$ cat src/rtl/riscv_trace_capture_pkg.sv
`default_nettype none
// ============================================================================
// riscv_trace_capture_pkg
//   Shared types for the trace capture buffer: FSM states, filter codes,
//   entry layout.
//   Revision: 1.0
// ============================================================================
package riscv_trace_capture_pkg;

    typedef enum logic [1:0] {
        ST_IDLE = 2'd0,
        ST_PRE  = 2'd1,
        ST_POST = 2'd2,
        ST_DONE = 2'd3
    } state_e;

    localparam logic [1:0] FILT_ALL  = 2'd0;
    localparam logic [1:0] FILT_CTRL = 2'd1;
    localparam logic [1:0] FILT_TRAP = 2'd2;
    localparam logic [1:0] FILT_ALL3 = 2'd3;

    localparam int ENTRY_BITS    = 40;
    localparam int ENT_PC_LSB    = 0;
    localparam int ENT_MODE_LSB  = 32;
    localparam int ENT_TAKEN_BIT = 35;
    localparam int ENT_TRAP_BIT  = 36;
    localparam int ENT_RET_BIT   = 37;
    localparam int ENT_JALR_BIT  = 38;
    localparam int ENT_BKPT_BIT  = 39;

    // Declared MSB first so the packed layout matches the bit offsets above.
    typedef struct packed {
        logic        bkpt;
        logic        jalr;
        logic        ret;
        logic        trap;
        logic        taken;
        logic [2:0]  mode;
        logic [31:0] pc;
    } entry_t;

    function automatic logic filter_pass(input logic [1:0] filt,
                                         input logic taken, input logic jalr,
                                         input logic ret, input logic trap,
                                         input logic bkpt);
        case (filt)
            FILT_CTRL: return taken | jalr | ret | trap;
            FILT_TRAP: return trap | bkpt;
            default:   return 1'b1;
        endcase
    endfunction

endpackage
`default_nettype wire

$ cat src/rtl/riscv_trace_capture_if.sv
`default_nettype none
// ============================================================================
// riscv_trace_capture_if
//   Valid/ready readout port of the trace capture buffer.
//   Revision: 1.0
// ============================================================================
interface riscv_trace_capture_if;
    import riscv_trace_capture_pkg::*;

    logic                  rd_valid;
    logic                  rd_ready;
    logic [ENTRY_BITS-1:0] rd_data;
    logic                  rd_last;

    modport master (output rd_valid, output rd_data, output rd_last, input rd_ready);
    modport slave  (input rd_valid, input rd_data, input rd_last, output rd_ready);
endinterface
`default_nettype wire

$ cat src/rtl/riscv_trace_capture_ram.sv
`default_nettype none
// ============================================================================
// trace_capture_ram
//   Register array, one synchronous write port, one asynchronous read port.
//   Revision: 1.0
// ============================================================================
module trace_capture_ram #(
    parameter int ADDR_W = 6,
    parameter int DATA_W = 40
) (
    input  wire logic              clk,
    input  wire logic              we,
    input  wire logic [ADDR_W-1:0] waddr,
    input  wire logic [DATA_W-1:0] wdata,
    input  wire logic [ADDR_W-1:0] raddr,
    output logic      [DATA_W-1:0] rdata
);
    logic [DATA_W-1:0] mem [1 << ADDR_W];

    always_ff @(posedge clk) begin
        if (we) begin
            mem[waddr] <= wdata;
        end
    end

    assign rdata = mem[raddr];
endmodule
`default_nettype wire

$ cat src/rtl/riscv_trace_capture.sv
`default_nettype none
// ============================================================================
// riscv_trace_capture
//   Filtered retirement recorder with pre/post trigger freeze and readout.
//   Revision: 1.0
// ============================================================================
module riscv_trace_capture
    import riscv_trace_capture_pkg::*;
#(
    parameter int DEPTH_LOG2 = 6,
    parameter int ENTRY_W    = 40
) (
    input  wire logic                  clk,
    input  wire logic                  reset_n,
    input  wire logic                  trace__instr_valid,
    input  wire logic [31:0]           trace__instr_pc,
    input  wire logic [2:0]            trace__mode,
    input  wire logic                  trace__branch_taken,
    input  wire logic                  trace__jalr,
    input  wire logic                  trace__ret,
    input  wire logic                  trace__trap,
    input  wire logic                  trace__bkpt_valid,
    input  wire logic [1:0]            cfg_filter,
    input  wire logic [DEPTH_LOG2:0]   cfg_post_count,
    input  wire logic [31:0]           cfg_trigger_pc,
    input  wire logic                  cfg_trigger_pc_en,
    input  wire logic                  arm,
    input  wire logic                  ext_trigger,
    riscv_trace_capture_if.master      rd,
    output logic [1:0]                 status_state,
    output logic [DEPTH_LOG2:0]        status_count,
    output logic                       status_wrapped
);
    localparam int DEPTH = 1 << DEPTH_LOG2;

    typedef logic [DEPTH_LOG2-1:0] ptr_t;
    typedef logic [DEPTH_LOG2:0]   cnt_t;

    localparam cnt_t DEPTH_C  = cnt_t'(DEPTH);
    localparam cnt_t POST_MAX = cnt_t'(DEPTH - 1);

    state_e state_q, state_d;
    ptr_t   wr_ptr_q, wr_ptr_d;
    ptr_t   rd_ptr_q, rd_ptr_d;
    ptr_t   post_q, post_d;
    cnt_t   count_q, count_d;
    logic   wrapped_q, wrapped_d;

    entry_t               new_entry;
    logic [ENTRY_W-1:0]   ram_rdata;
    cnt_t                 post_load;
    logic                 trig;
    logic                 filt_ok;
    logic                 capture;
    logic                 rd_valid;
    logic                 rd_last;
    logic                 xfer;

    always_comb begin
        new_entry.pc    = trace__instr_pc;
        new_entry.mode  = trace__mode;
        new_entry.taken = trace__branch_taken;
        new_entry.trap  = trace__trap;
        new_entry.ret   = trace__ret;
        new_entry.jalr  = trace__jalr;
        new_entry.bkpt  = trace__bkpt_valid;
    end

    assign trig = ext_trigger
                | (trace__instr_valid & trace__bkpt_valid)
                | (trace__instr_valid & cfg_trigger_pc_en & (trace__instr_pc == cfg_trigger_pc));
    assign filt_ok   = filter_pass(cfg_filter, trace__branch_taken, trace__jalr,
                                   trace__ret, trace__trap, trace__bkpt_valid);
    assign post_load = (cfg_post_count > POST_MAX) ? POST_MAX : cfg_post_count;
    assign rd_valid  = (state_q == ST_DONE) && (count_q != '0);
    assign rd_last   = rd_valid && (count_q == cnt_t'(1));
    assign xfer      = rd_valid && rd.rd_ready;

    always_comb begin
        state_d   = state_q;
        wr_ptr_d  = wr_ptr_q;
        rd_ptr_d  = rd_ptr_q;
        post_d    = post_q;
        count_d   = count_q;
        wrapped_d = wrapped_q;
        capture   = 1'b0;

        if (arm) begin
            state_d   = ST_PRE;
            wr_ptr_d  = '0;
            count_d   = '0;
            wrapped_d = 1'b0;
            post_d    = '0;
        end else begin
            case (state_q)
                ST_PRE: begin
                    // The trigger retirement is kept even if the filter rejects it.
                    capture = trace__instr_valid & (filt_ok | trig);
                    if (trig) begin
                        post_d  = post_load[DEPTH_LOG2-1:0];
                        state_d = (post_load == '0) ? ST_DONE : ST_POST;
                    end
                end
                ST_POST: begin
                    capture = trace__instr_valid & filt_ok;
                    if (capture) begin
                        post_d = post_q - ptr_t'(1);
                        if (post_q == ptr_t'(1)) begin
                            state_d = ST_DONE;
                        end
                    end
                end
                ST_DONE: begin
                    if (count_q == '0) begin
                        state_d = ST_IDLE;
                    end else if (xfer) begin
                        rd_ptr_d = rd_ptr_q + ptr_t'(1);
                        count_d  = count_q - cnt_t'(1);
                        if (rd_last) begin
                            state_d = ST_IDLE;
                        end
                    end
                end
                default: ;
            endcase

            if (capture) begin
                wr_ptr_d = wr_ptr_q + ptr_t'(1);
                if (count_q == DEPTH_C) begin
                    wrapped_d = 1'b1;
                end else begin
                    count_d = count_q + cnt_t'(1);
                end
            end

            // A full buffer truncates to zero, which correctly points at wr_ptr.
            if ((state_q != ST_DONE) && (state_d == ST_DONE)) begin
                rd_ptr_d = wr_ptr_d - ptr_t'(count_d);
            end
        end
    end

    always_ff @(posedge clk or negedge reset_n) begin
        if (!reset_n) begin
            state_q   <= ST_IDLE;
            wr_ptr_q  <= '0;
            rd_ptr_q  <= '0;
            post_q    <= '0;
            count_q   <= '0;
            wrapped_q <= 1'b0;
        end else begin
            state_q   <= state_d;
            wr_ptr_q  <= wr_ptr_d;
            rd_ptr_q  <= rd_ptr_d;
            post_q    <= post_d;
            count_q   <= count_d;
            wrapped_q <= wrapped_d;
        end
    end

    trace_capture_ram #(
        .ADDR_W (DEPTH_LOG2),
        .DATA_W (ENTRY_W)
    ) u_ram (
        .clk   (clk),
        .we    (capture),
        .waddr (wr_ptr_q),
        .wdata (new_entry),
        .raddr (rd_ptr_q),
        .rdata (ram_rdata)
    );

    assign rd.rd_valid     = rd_valid;
    assign rd.rd_last      = rd_last;
    assign rd.rd_data      = ram_rdata;
    assign status_state   = state_q;
    assign status_count   = count_q;
    assign status_wrapped = wrapped_q;
endmodule
`default_nettype wire

$ cat src/flat_wrapper.sv
// flat-port wrapper written by rule: the top's interface ports become plain ports
module riscv_trace_capture_flat import riscv_trace_capture_pkg::*;
#(
    parameter int DEPTH_LOG2 = 6,
    parameter int ENTRY_W    = 40
)
  (clk, reset_n, trace__instr_valid, trace__instr_pc, trace__mode, trace__branch_taken, trace__jalr, trace__ret, trace__trap, trace__bkpt_valid, cfg_filter, cfg_post_count, cfg_trigger_pc, cfg_trigger_pc_en, arm, ext_trigger, status_state, status_count, status_wrapped, rd_rd_valid, rd_rd_data, rd_rd_last, rd_rd_ready);
  riscv_trace_capture_if rd_i ();
  input  wire logic clk;
  input  wire logic reset_n;
  input  wire logic trace__instr_valid;
  input  wire logic [31:0] trace__instr_pc;
  input  wire logic [2:0] trace__mode;
  input  wire logic trace__branch_taken;
  input  wire logic trace__jalr;
  input  wire logic trace__ret;
  input  wire logic trace__trap;
  input  wire logic trace__bkpt_valid;
  input  wire logic [1:0] cfg_filter;
  input  wire logic [DEPTH_LOG2:0] cfg_post_count;
  input  wire logic [31:0] cfg_trigger_pc;
  input  wire logic cfg_trigger_pc_en;
  input  wire logic arm;
  input  wire logic ext_trigger;
  output logic [1:0] status_state;
  output logic [DEPTH_LOG2:0] status_count;
  output logic status_wrapped;
  output wire logic [$bits(rd_i.rd_valid)-1:0] rd_rd_valid;
  output wire logic [$bits(rd_i.rd_data)-1:0] rd_rd_data;
  output wire logic [$bits(rd_i.rd_last)-1:0] rd_rd_last;
  input wire logic [$bits(rd_i.rd_ready)-1:0] rd_rd_ready;
  assign rd_rd_valid = rd_i.rd_valid;
  assign rd_rd_data = rd_i.rd_data;
  assign rd_rd_last = rd_i.rd_last;
  assign rd_i.rd_ready = rd_rd_ready;
  riscv_trace_capture #(.DEPTH_LOG2(DEPTH_LOG2), .ENTRY_W(ENTRY_W)) u_core (.clk(clk), .reset_n(reset_n), .trace__instr_valid(trace__instr_valid), .trace__instr_pc(trace__instr_pc), .trace__mode(trace__mode), .trace__branch_taken(trace__branch_taken), .trace__jalr(trace__jalr), .trace__ret(trace__ret), .trace__trap(trace__trap), .trace__bkpt_valid(trace__bkpt_valid), .cfg_filter(cfg_filter), .cfg_post_count(cfg_post_count), .cfg_trigger_pc(cfg_trigger_pc), .cfg_trigger_pc_en(cfg_trigger_pc_en), .arm(arm), .ext_trigger(ext_trigger), .rd(rd_i), .status_state(status_state), .status_count(status_count), .status_wrapped(status_wrapped));
endmodule
$ cat config.mk
export PLATFORM = ihp-sg13g2
export DESIGN_NAME = riscv_trace_capture_flat
export DESIGN_NICKNAME = d
export VERILOG_FILES = /design/src/rtl/riscv_trace_capture_pkg.sv /design/src/rtl/riscv_trace_capture_if.sv /design/src/rtl/riscv_trace_capture_ram.sv /design/src/rtl/riscv_trace_capture.sv /design/src/flat_wrapper.sv
export SDC_FILE = /design/constraint.sdc
export NUM_CORES = 2
export LEC_CHECK = 0
export BUFFER_PORTS_ARGS = -buffer_cell sg13g2_buf_2
export CAP_MARGIN = 20
export CORE_ASPECT_RATIO = 0.5
export CORE_MARGIN = 25
export CORE_UTILIZATION = 55
export CTS_CLUSTER_DIAMETER = 60
export DETAILED_ROUTE_END_ITERATION = 12
export PLACE_DENSITY = 0.77
export SYNTH_ARGS = -nofsm -noshare
export SYNTH_HDL_FRONTEND = slang
export SYNTH_HIERARCHICAL = 1
export SYNTH_SLANG_ARGS = --single-unit
export TNS_END_PERCENT = 10
$ cat constraint.sdc
create_clock -name clk -period 2.1 [get_ports clk]
set_input_delay 0 -clock clk [delete_from_list [all_inputs] [get_ports clk]]
set_output_delay 0 -clock clk [all_outputs]
set_load 0.03 [all_outputs]
======== Word-level counts from Yosys, hierarchy flattened ========
Memories as Yosys holds them, arrays and structs flattened.
Index checks and enable logic that the tools add are counted.
Widths: inputs -> output; s select.
word-level totals
  bits in registers ....................... 28
  RAM bits ................................ 2560
  bits of input ports ..................... 88
  output and inout port bits .............. 52
  word-level logic and storage cells ...... 94
  memories ................................ 1
memories
  name              depth  width  read ports  clocked after Yosys merged registers in  write ports  RTL line                       text
  u_core.u_ram.mem  64     40     1           0                                        1            riscv_trace_capture_ram.sv:18  logic [DATA_W-1:0] mem [1 << ADDR_W];
cells by class
  add/subtract/negate cells ............... 6
  order comparisons ....................... 1
  equal/unequal tests ..................... 14
  muxes and demuxes ....................... 38
  bitwise gates (word level) .............. 13
  reduce and logical (&&, ||, !) cells .... 15
operator list
  kind                 number
  $mux 6               10
  $mux 7               8
  $eq 32x32->1         1
  $mux 2               8
  $logic_not 7->1      2
  $add 6x1->6 const B  2
  $pmux 6 s2           1
  $eq 2x2->1 const B   4
  $mux 1               8
  $reduce_bool 2->1    4
  $add 7x1->7 const B  1
  $eq 7x1->1 const B   1
  $eq 7x7->1 const B   1
  $gt 7x6->1 const B   1
  $or 1x1->1           7
  $reduce_bool 7->1    1
  $sub 7x1->7 const B  1
  $eq 6x1->1 const B   1
  $ne 3x2->1 const B   2
  $pmux 2 s3           1
  $sub 6x1->6 const B  1
  $sub 6x6->6          1
  $and 1x1->1          5
  $eq 2x1->1 const B   2
  other kinds (8)      13

======== Depth between registers and ports, before layout ========
  depth after elaboration ................. 12
  mapped depth ............................ 16
  mapped depth without buffers ............ 11

======== Modules after synthesis ========
Netlist, hierarchy kept.
modules (own cells, without submodules)
  module               times used  cells each  area an instance (um^2)  seq. area each (um^2)
  trace_capture_ram    1           7336        217531.9                 125411.3
  riscv_trace_capture  1           379         4816.9                   1371.7

======== Least setup slack after synthesis ========
Ideal clock, no wire load.
  kind .................................... reg-to-reg
  start ................................... register u_core.count_q[2], in the netlist u_core/status_count[2]
  end ..................................... register u_core.rd_ptr_q[4]
  library setup time ...................... 119 ps
  arrival ................................. 2014 ps
  data required time ...................... 1981 ps
  slack ................................... -32 ps
  stages on the path, launching flop included .. 13
  buffers on the path ..................... 1
  clock period less this slack ............ 2132 ps
  path through ............................ dfrbpq_1 > buf_8 > nor3_2 > nand3_1 > o21ai_1 > nor2_2 > a221oi_1 > xnor2_1 > o21ai_1 > a221oi_1 > nor4_1 > mux2_1 > nor2_2
on the way
  longest elaborated chain between the ends .. 12
  elaborated cells on any way between the ends .. 28
  those cells by class .................... add/sub: 3; eq/ne: 4; mux: 12; reduce/logical: 9
ends and longest elaborated chain
  item                                                  RTL line                    text
  start: declaration                                    riscv_trace_capture.sv:46   cnt_t count_q, count_d;
  start signal: assignment                              riscv_trace_capture.sv:156  count_q <= count_d;
  branches (longest 12 deep; another with $sub 7x1->7)  --
  end signal: assignment                                riscv_trace_capture.sv:154  rd_ptr_q <= rd_ptr_d;
  end: declaration                                      riscv_trace_capture.sv:44   ptr_t rd_ptr_q, rd_ptr_d;
Parallel ways; which one is timed is not known. The select of a mux whose other input is x is not followed.
A chain may end at the register's enable or synchronous reset.

======== Worst setup path after layout ========
  start ................................... register u_core.state_q[0], in the netlist u_core/status_state[0]
  end ..................................... memory u_core.u_ram.mem[26][6]
on the way
  longest elaborated chain between the ends .. 6
  elaborated cells on any way between the ends .. 7
  those cells by class .................... eq/ne: 2; mux: 5
ends and longest elaborated chain
  item                                             RTL line                       text
  start: declaration                               riscv_trace_capture.sv:42      state_e state_q, state_d;
  start signal: assignment                         riscv_trace_capture.sv:152     state_q <= state_d;
  $eq 2x2->1 / $eq 2x1->1 (equally long branches)  riscv_trace_capture.sv:95      case (state_q)
  $pmux 1 s2 (*)                                   riscv_trace_capture.sv:95
  $mux 1 (*) (2 in series)                         riscv_trace_capture.sv:88      if (arm) begin
  net u_core.capture                               riscv_trace_capture.sv:54      logic capture;
  $mux 1 (*)                                       riscv_trace_capture_ram.sv:21  if (we) begin
  $mux 1 (implied by the code) (*)                 riscv_trace_capture_ram.sv:22  mem[waddr] <= wdata;
  end: declaration                                 riscv_trace_capture_ram.sv:18
The timed path passes the listed nets; every way through them passes the cells marked *. The select of a mux whose other input is x is not followed.

==> flow_metrics.py <==
metrics = {
    "die": {
        "fp.dieH_um": 500,
        "start_util_pct": 55.5,
        "core-area_um2": 401000,
        "ioPinCount": 140,
        "die_area_um2": 474000,
        "nWellTaps": 0,
        "fp.dieW_um": 949,
        "row_count": 118,
    },
    "timing": {
        "drv_slew": 0,
        "worst_slew_margin_rel_pct": 75.6,
        "drv_fanout": 0,
        "max_freq_mhz": 430,
        "setup_viol": 2399,
        "hold_viol_final": 0,
        "grt_setup_unrepaired": "yes",
        "period_needed_ps": 2320,
        "hold_slack_ps": 177,
        "worstMarginPinSlew_ps": 612,
        "fin_ws_ps": -224,
        "clock_skew_ps": 17.4,
        "post-route-period-util_pct": 111,
    },
    "status": {
        "status": "finished, violations left",
        "violations": "negative setup slack",
    },
    "yosys": {
        "syn-cell-area_um2": 222000,
        "synth_comb_area_leader": "multiplexers",
        "postSynthCellCount": 7715,
        "synth_cell_types": 37,
        "synthSimpleGateAreaFrac_pct": 1.88,
        "ys.warnings.count": 5,
        "synth-xor-area-share_pct": 0.255,
        "synth_compound_area_share_pct": 1.66,
        "avgSynthCellArea_um2": 28.8,
        "synthMuxAreaShare_pct": 33.4,
        "synth-seq-cells": 2588,
        "ys_seq_area_share_pct": 57.0,
    },
    "clock_tree": {
        "clk_path_buf_depth": 4,
        "clock-sinks": 2588,
        "clkLatencyLatePin_ps": 440,
        "cts.clk_slew.worst_paths_ps": 30,
        "cts_tree": "built",
        "cts_root_buf": "buf_16",
        "numCtsBuffers": 398,
        "cts_max_level": 6,
    },
    "grt": {
        "grt_overflow_total": 0,
        "grtUsageTotal_pct": 13.2,
        "grt_pass1_wl_um": 711000,
        "antenna_found_initial": 4,
        "grt_pass1_vias": 79399,
        "grt_max_degree": 9,
    },
    "drt": {
        "viasPerCell": 6.33,
        "route.detailed.drc": 0,
        "dr_wl_metal4_um": 15600,
        "wire_per_inst_um": 43.6,
        "wl_metal2_um": 247000,
        "ant_nets": 0,
        "num_vias": 74729,
        "route.metal3.wl_um": 251000,
        "wl_um": 514000,
        "drt-pass1-iter-count": 5,
        "drt_iter0_drc": 4612,
    },
    "job": {
        "drv_cap": 0,
    },
    "setup_path": {
        "worstPathMaxFanout": 8,
        "cp_cell_sequence": "nor2b_2, nand4_1, nor3_2, nand4_1, a21o_1, nor2_2, nor2b_2, buf_2, nand2_2, buf_8, buf_1, nor2_2, buf_8, buf_8, buf_2, mux2_1",
        "r2r_start": "u_core/status_state[0]",
        "slowest_delay_ps": 200,
        "cp.required_ps": 2420,
        "path_common_cell": "buf_8",
        "startpoint": "u_core/status_state[0]",
        "slowest_stage": "mux2_1",
        "critPathKind": "flop to flop",
        "end_kind": "flop",
        "startpoint_type": "flop",
        "arrival_ps": 2640,
    },
    "hold_path": {
        "worstHoldStart": "trace__instr_pc[17]",
        "hold_class": "primary input to flop",
    },
    "power_and_ir_drop": {
        "ir_drop_mv": 12.6,
        "p_leak_nw": 10100,
        "power.density_nw_per_um2": 491,
    },
    "place": {
        "dp_hpwl_um": 379000,
        "io_buffers": 139,
        "place.gp.congestion": 0.490,
    },
    "cells_and_area": {
        "layout_commonest_cell": "mux2_1",
        "final_util_pct": 70.3,
        "layout_common_cells": "mux2_1 (2,597), dfrbpq_1 (2,580), tiehi (2,560), buf_1 (790), mux4_1 (708)",
        "area_delta_synth_final_pct": 26.6,
        "drive_above_1_share_pct": 14.8,
        "final_nets": 11858,
    },
}
timing repair:
item / 4_1_cts / 5_1_grt
endpoints found under the hold margin: 335 / 0
setup buffers: 50 / 145
pin swaps: 56 / 98
endpoints found under the setup margin: 2616 / 2570
resized for setup: 444 / 446
hold buffers: 56 / 0
cells in the mapped netlist:
cell      number  area [um^2]
nand4_1       17          185
inv_2          2         14.5
nand2b_1      88          798
nor2b_1       54          490
buf_4        173         2510
nor2_1       104          755
buf_8        268         6320
buf_1        348         2530
dfrbpq_1    2588       127000
mux4_1       708        27000
and2_1        23          209
nor2_2        10          109
and3_1         5         63.5
and4_1         2         29.0
o21ai_1       96          871
or3_1          3         38.1
buf_16         7          318
nor3_1        20          181
nor3_2         1         16.3
nor2b_2        3         38.1
or2_1          9         81.6
nand3_1       47          426
nand2b_2       1         14.5
a21o_1        13          165
nand2_1       82          595
xnor2_1       28          406
buf_2        124         1120
a21oi_1       90          816
a22oi_1      110         1190
a221oi_1      45          653
mux2_1      2603        47200
nor4_1         8         87.1
or4_1          1         14.5
tiehi          1         7.26
inv_1         19          103
xor2_1        11          160
nand3b_1       3         38.1
registers in the layout, summed over array words and instances (netlist names):
| register | cells |
|---|---|
| u_core/post_q | 6 |
| u_core/rd_ptr_q | 6 |
| u_core/status_count | 7 |
| u_core/status_state | 2 |
| u_core/status_wrapped | 1 |
| u_core/u_ram/mem | 2560 |
| u_core/wr_ptr_q | 6 |
worst max-delay path: cells and delay by family (launching register included):
kind,cells,cell delay (ps)
flip-flops,1,170
AO/OA/AOI/OAI,1,160
AND/OR/NAND/NOR,8,1000
buffers and inverters,6,640
multiplexers,1,200
layer usage:
layer / global-route usage [%] / share of wire (%) / vias up
Metal5: 0.00704 / 0.084 / -
Metal4: 0.365 / 3.0 / 34
Metal3: 24.1 / 49 / 1780
Metal2: 28.8 / 48 / 35934
Metal1: - / - / 36981
layout make-up:
class / instances / area, um^2
Sequential cell: 2588 / 127000
Fill cell: 15062 / 119000
Multi-Input combinational cell: 4185 / 83100
Timing Repair Buffer: 2016 / 33300
Clock buffer: 434 / 19700
Tie cell: 2560 / 18600
Inverter: 21 / 125
Clock inverter: 4 / 25.4
Antenna cell: 1 / 5.44
kinds of logic (layout without fill, tap and decap cells):
group,after synthesis,count (layout)
flops,2588,2588
compound gates,354,354
simple gates,481,481
other cells,1,2561
buf+inv,941,2475
xor+xnor,39,39
mux,3311,3311
final timing paths:
| path | end | slack (ps) | depth (start not counted) |
|---|---|---|---|
| max | u_core/u_ram/mem[26][6] | -220 | 16 |
| min | u_core/u_ram/mem[13][17] | 180 | 3 |
| max reg2reg | u_core/u_ram/mem[26][6] | -220 | 16 |
| min reg2reg | u_core/status_wrapped | 300 | 2 |
| max in group asynchronous | u_core/wr_ptr_q[5] | 1410 | 4 |
| min in group asynchronous | u_core/status_count[1] | 360 | 3 |
power by group:
group | total (mW) | switching (mW) | internal (mW)
Clock | 45.6 | 15.5 | 30.0
Sequential | 68.4 | 0.373 | 68.1
Combinational | 24.1 | 9.97 | 14.2
through the flow:
| stage | power, mW | area (um^2) | instances | TNS, ps | setup WS [ps] |
|---|---|---|---|---|---|
| 5_1_grt | 140 | 282000 | 11809 | -583170 | -347 |
| 2_1_floorplan | 83.8 | 241000 | 10274 | 0 | 1.23 |
| 6_report | 138 | 282000 | 11809 | -271350 | -224 |
| 3_5_place_dp | 89.4 | 252000 | 11125 | -2982650 | -1390 |
| 3_3_place_gp | 89.3 | 252000 | 11125 | -2893010 | -1370 |
| 4_1_cts | 136 | 276000 | 11667 | -62520 | -250 |
Power figures use the tool's default switching activity.
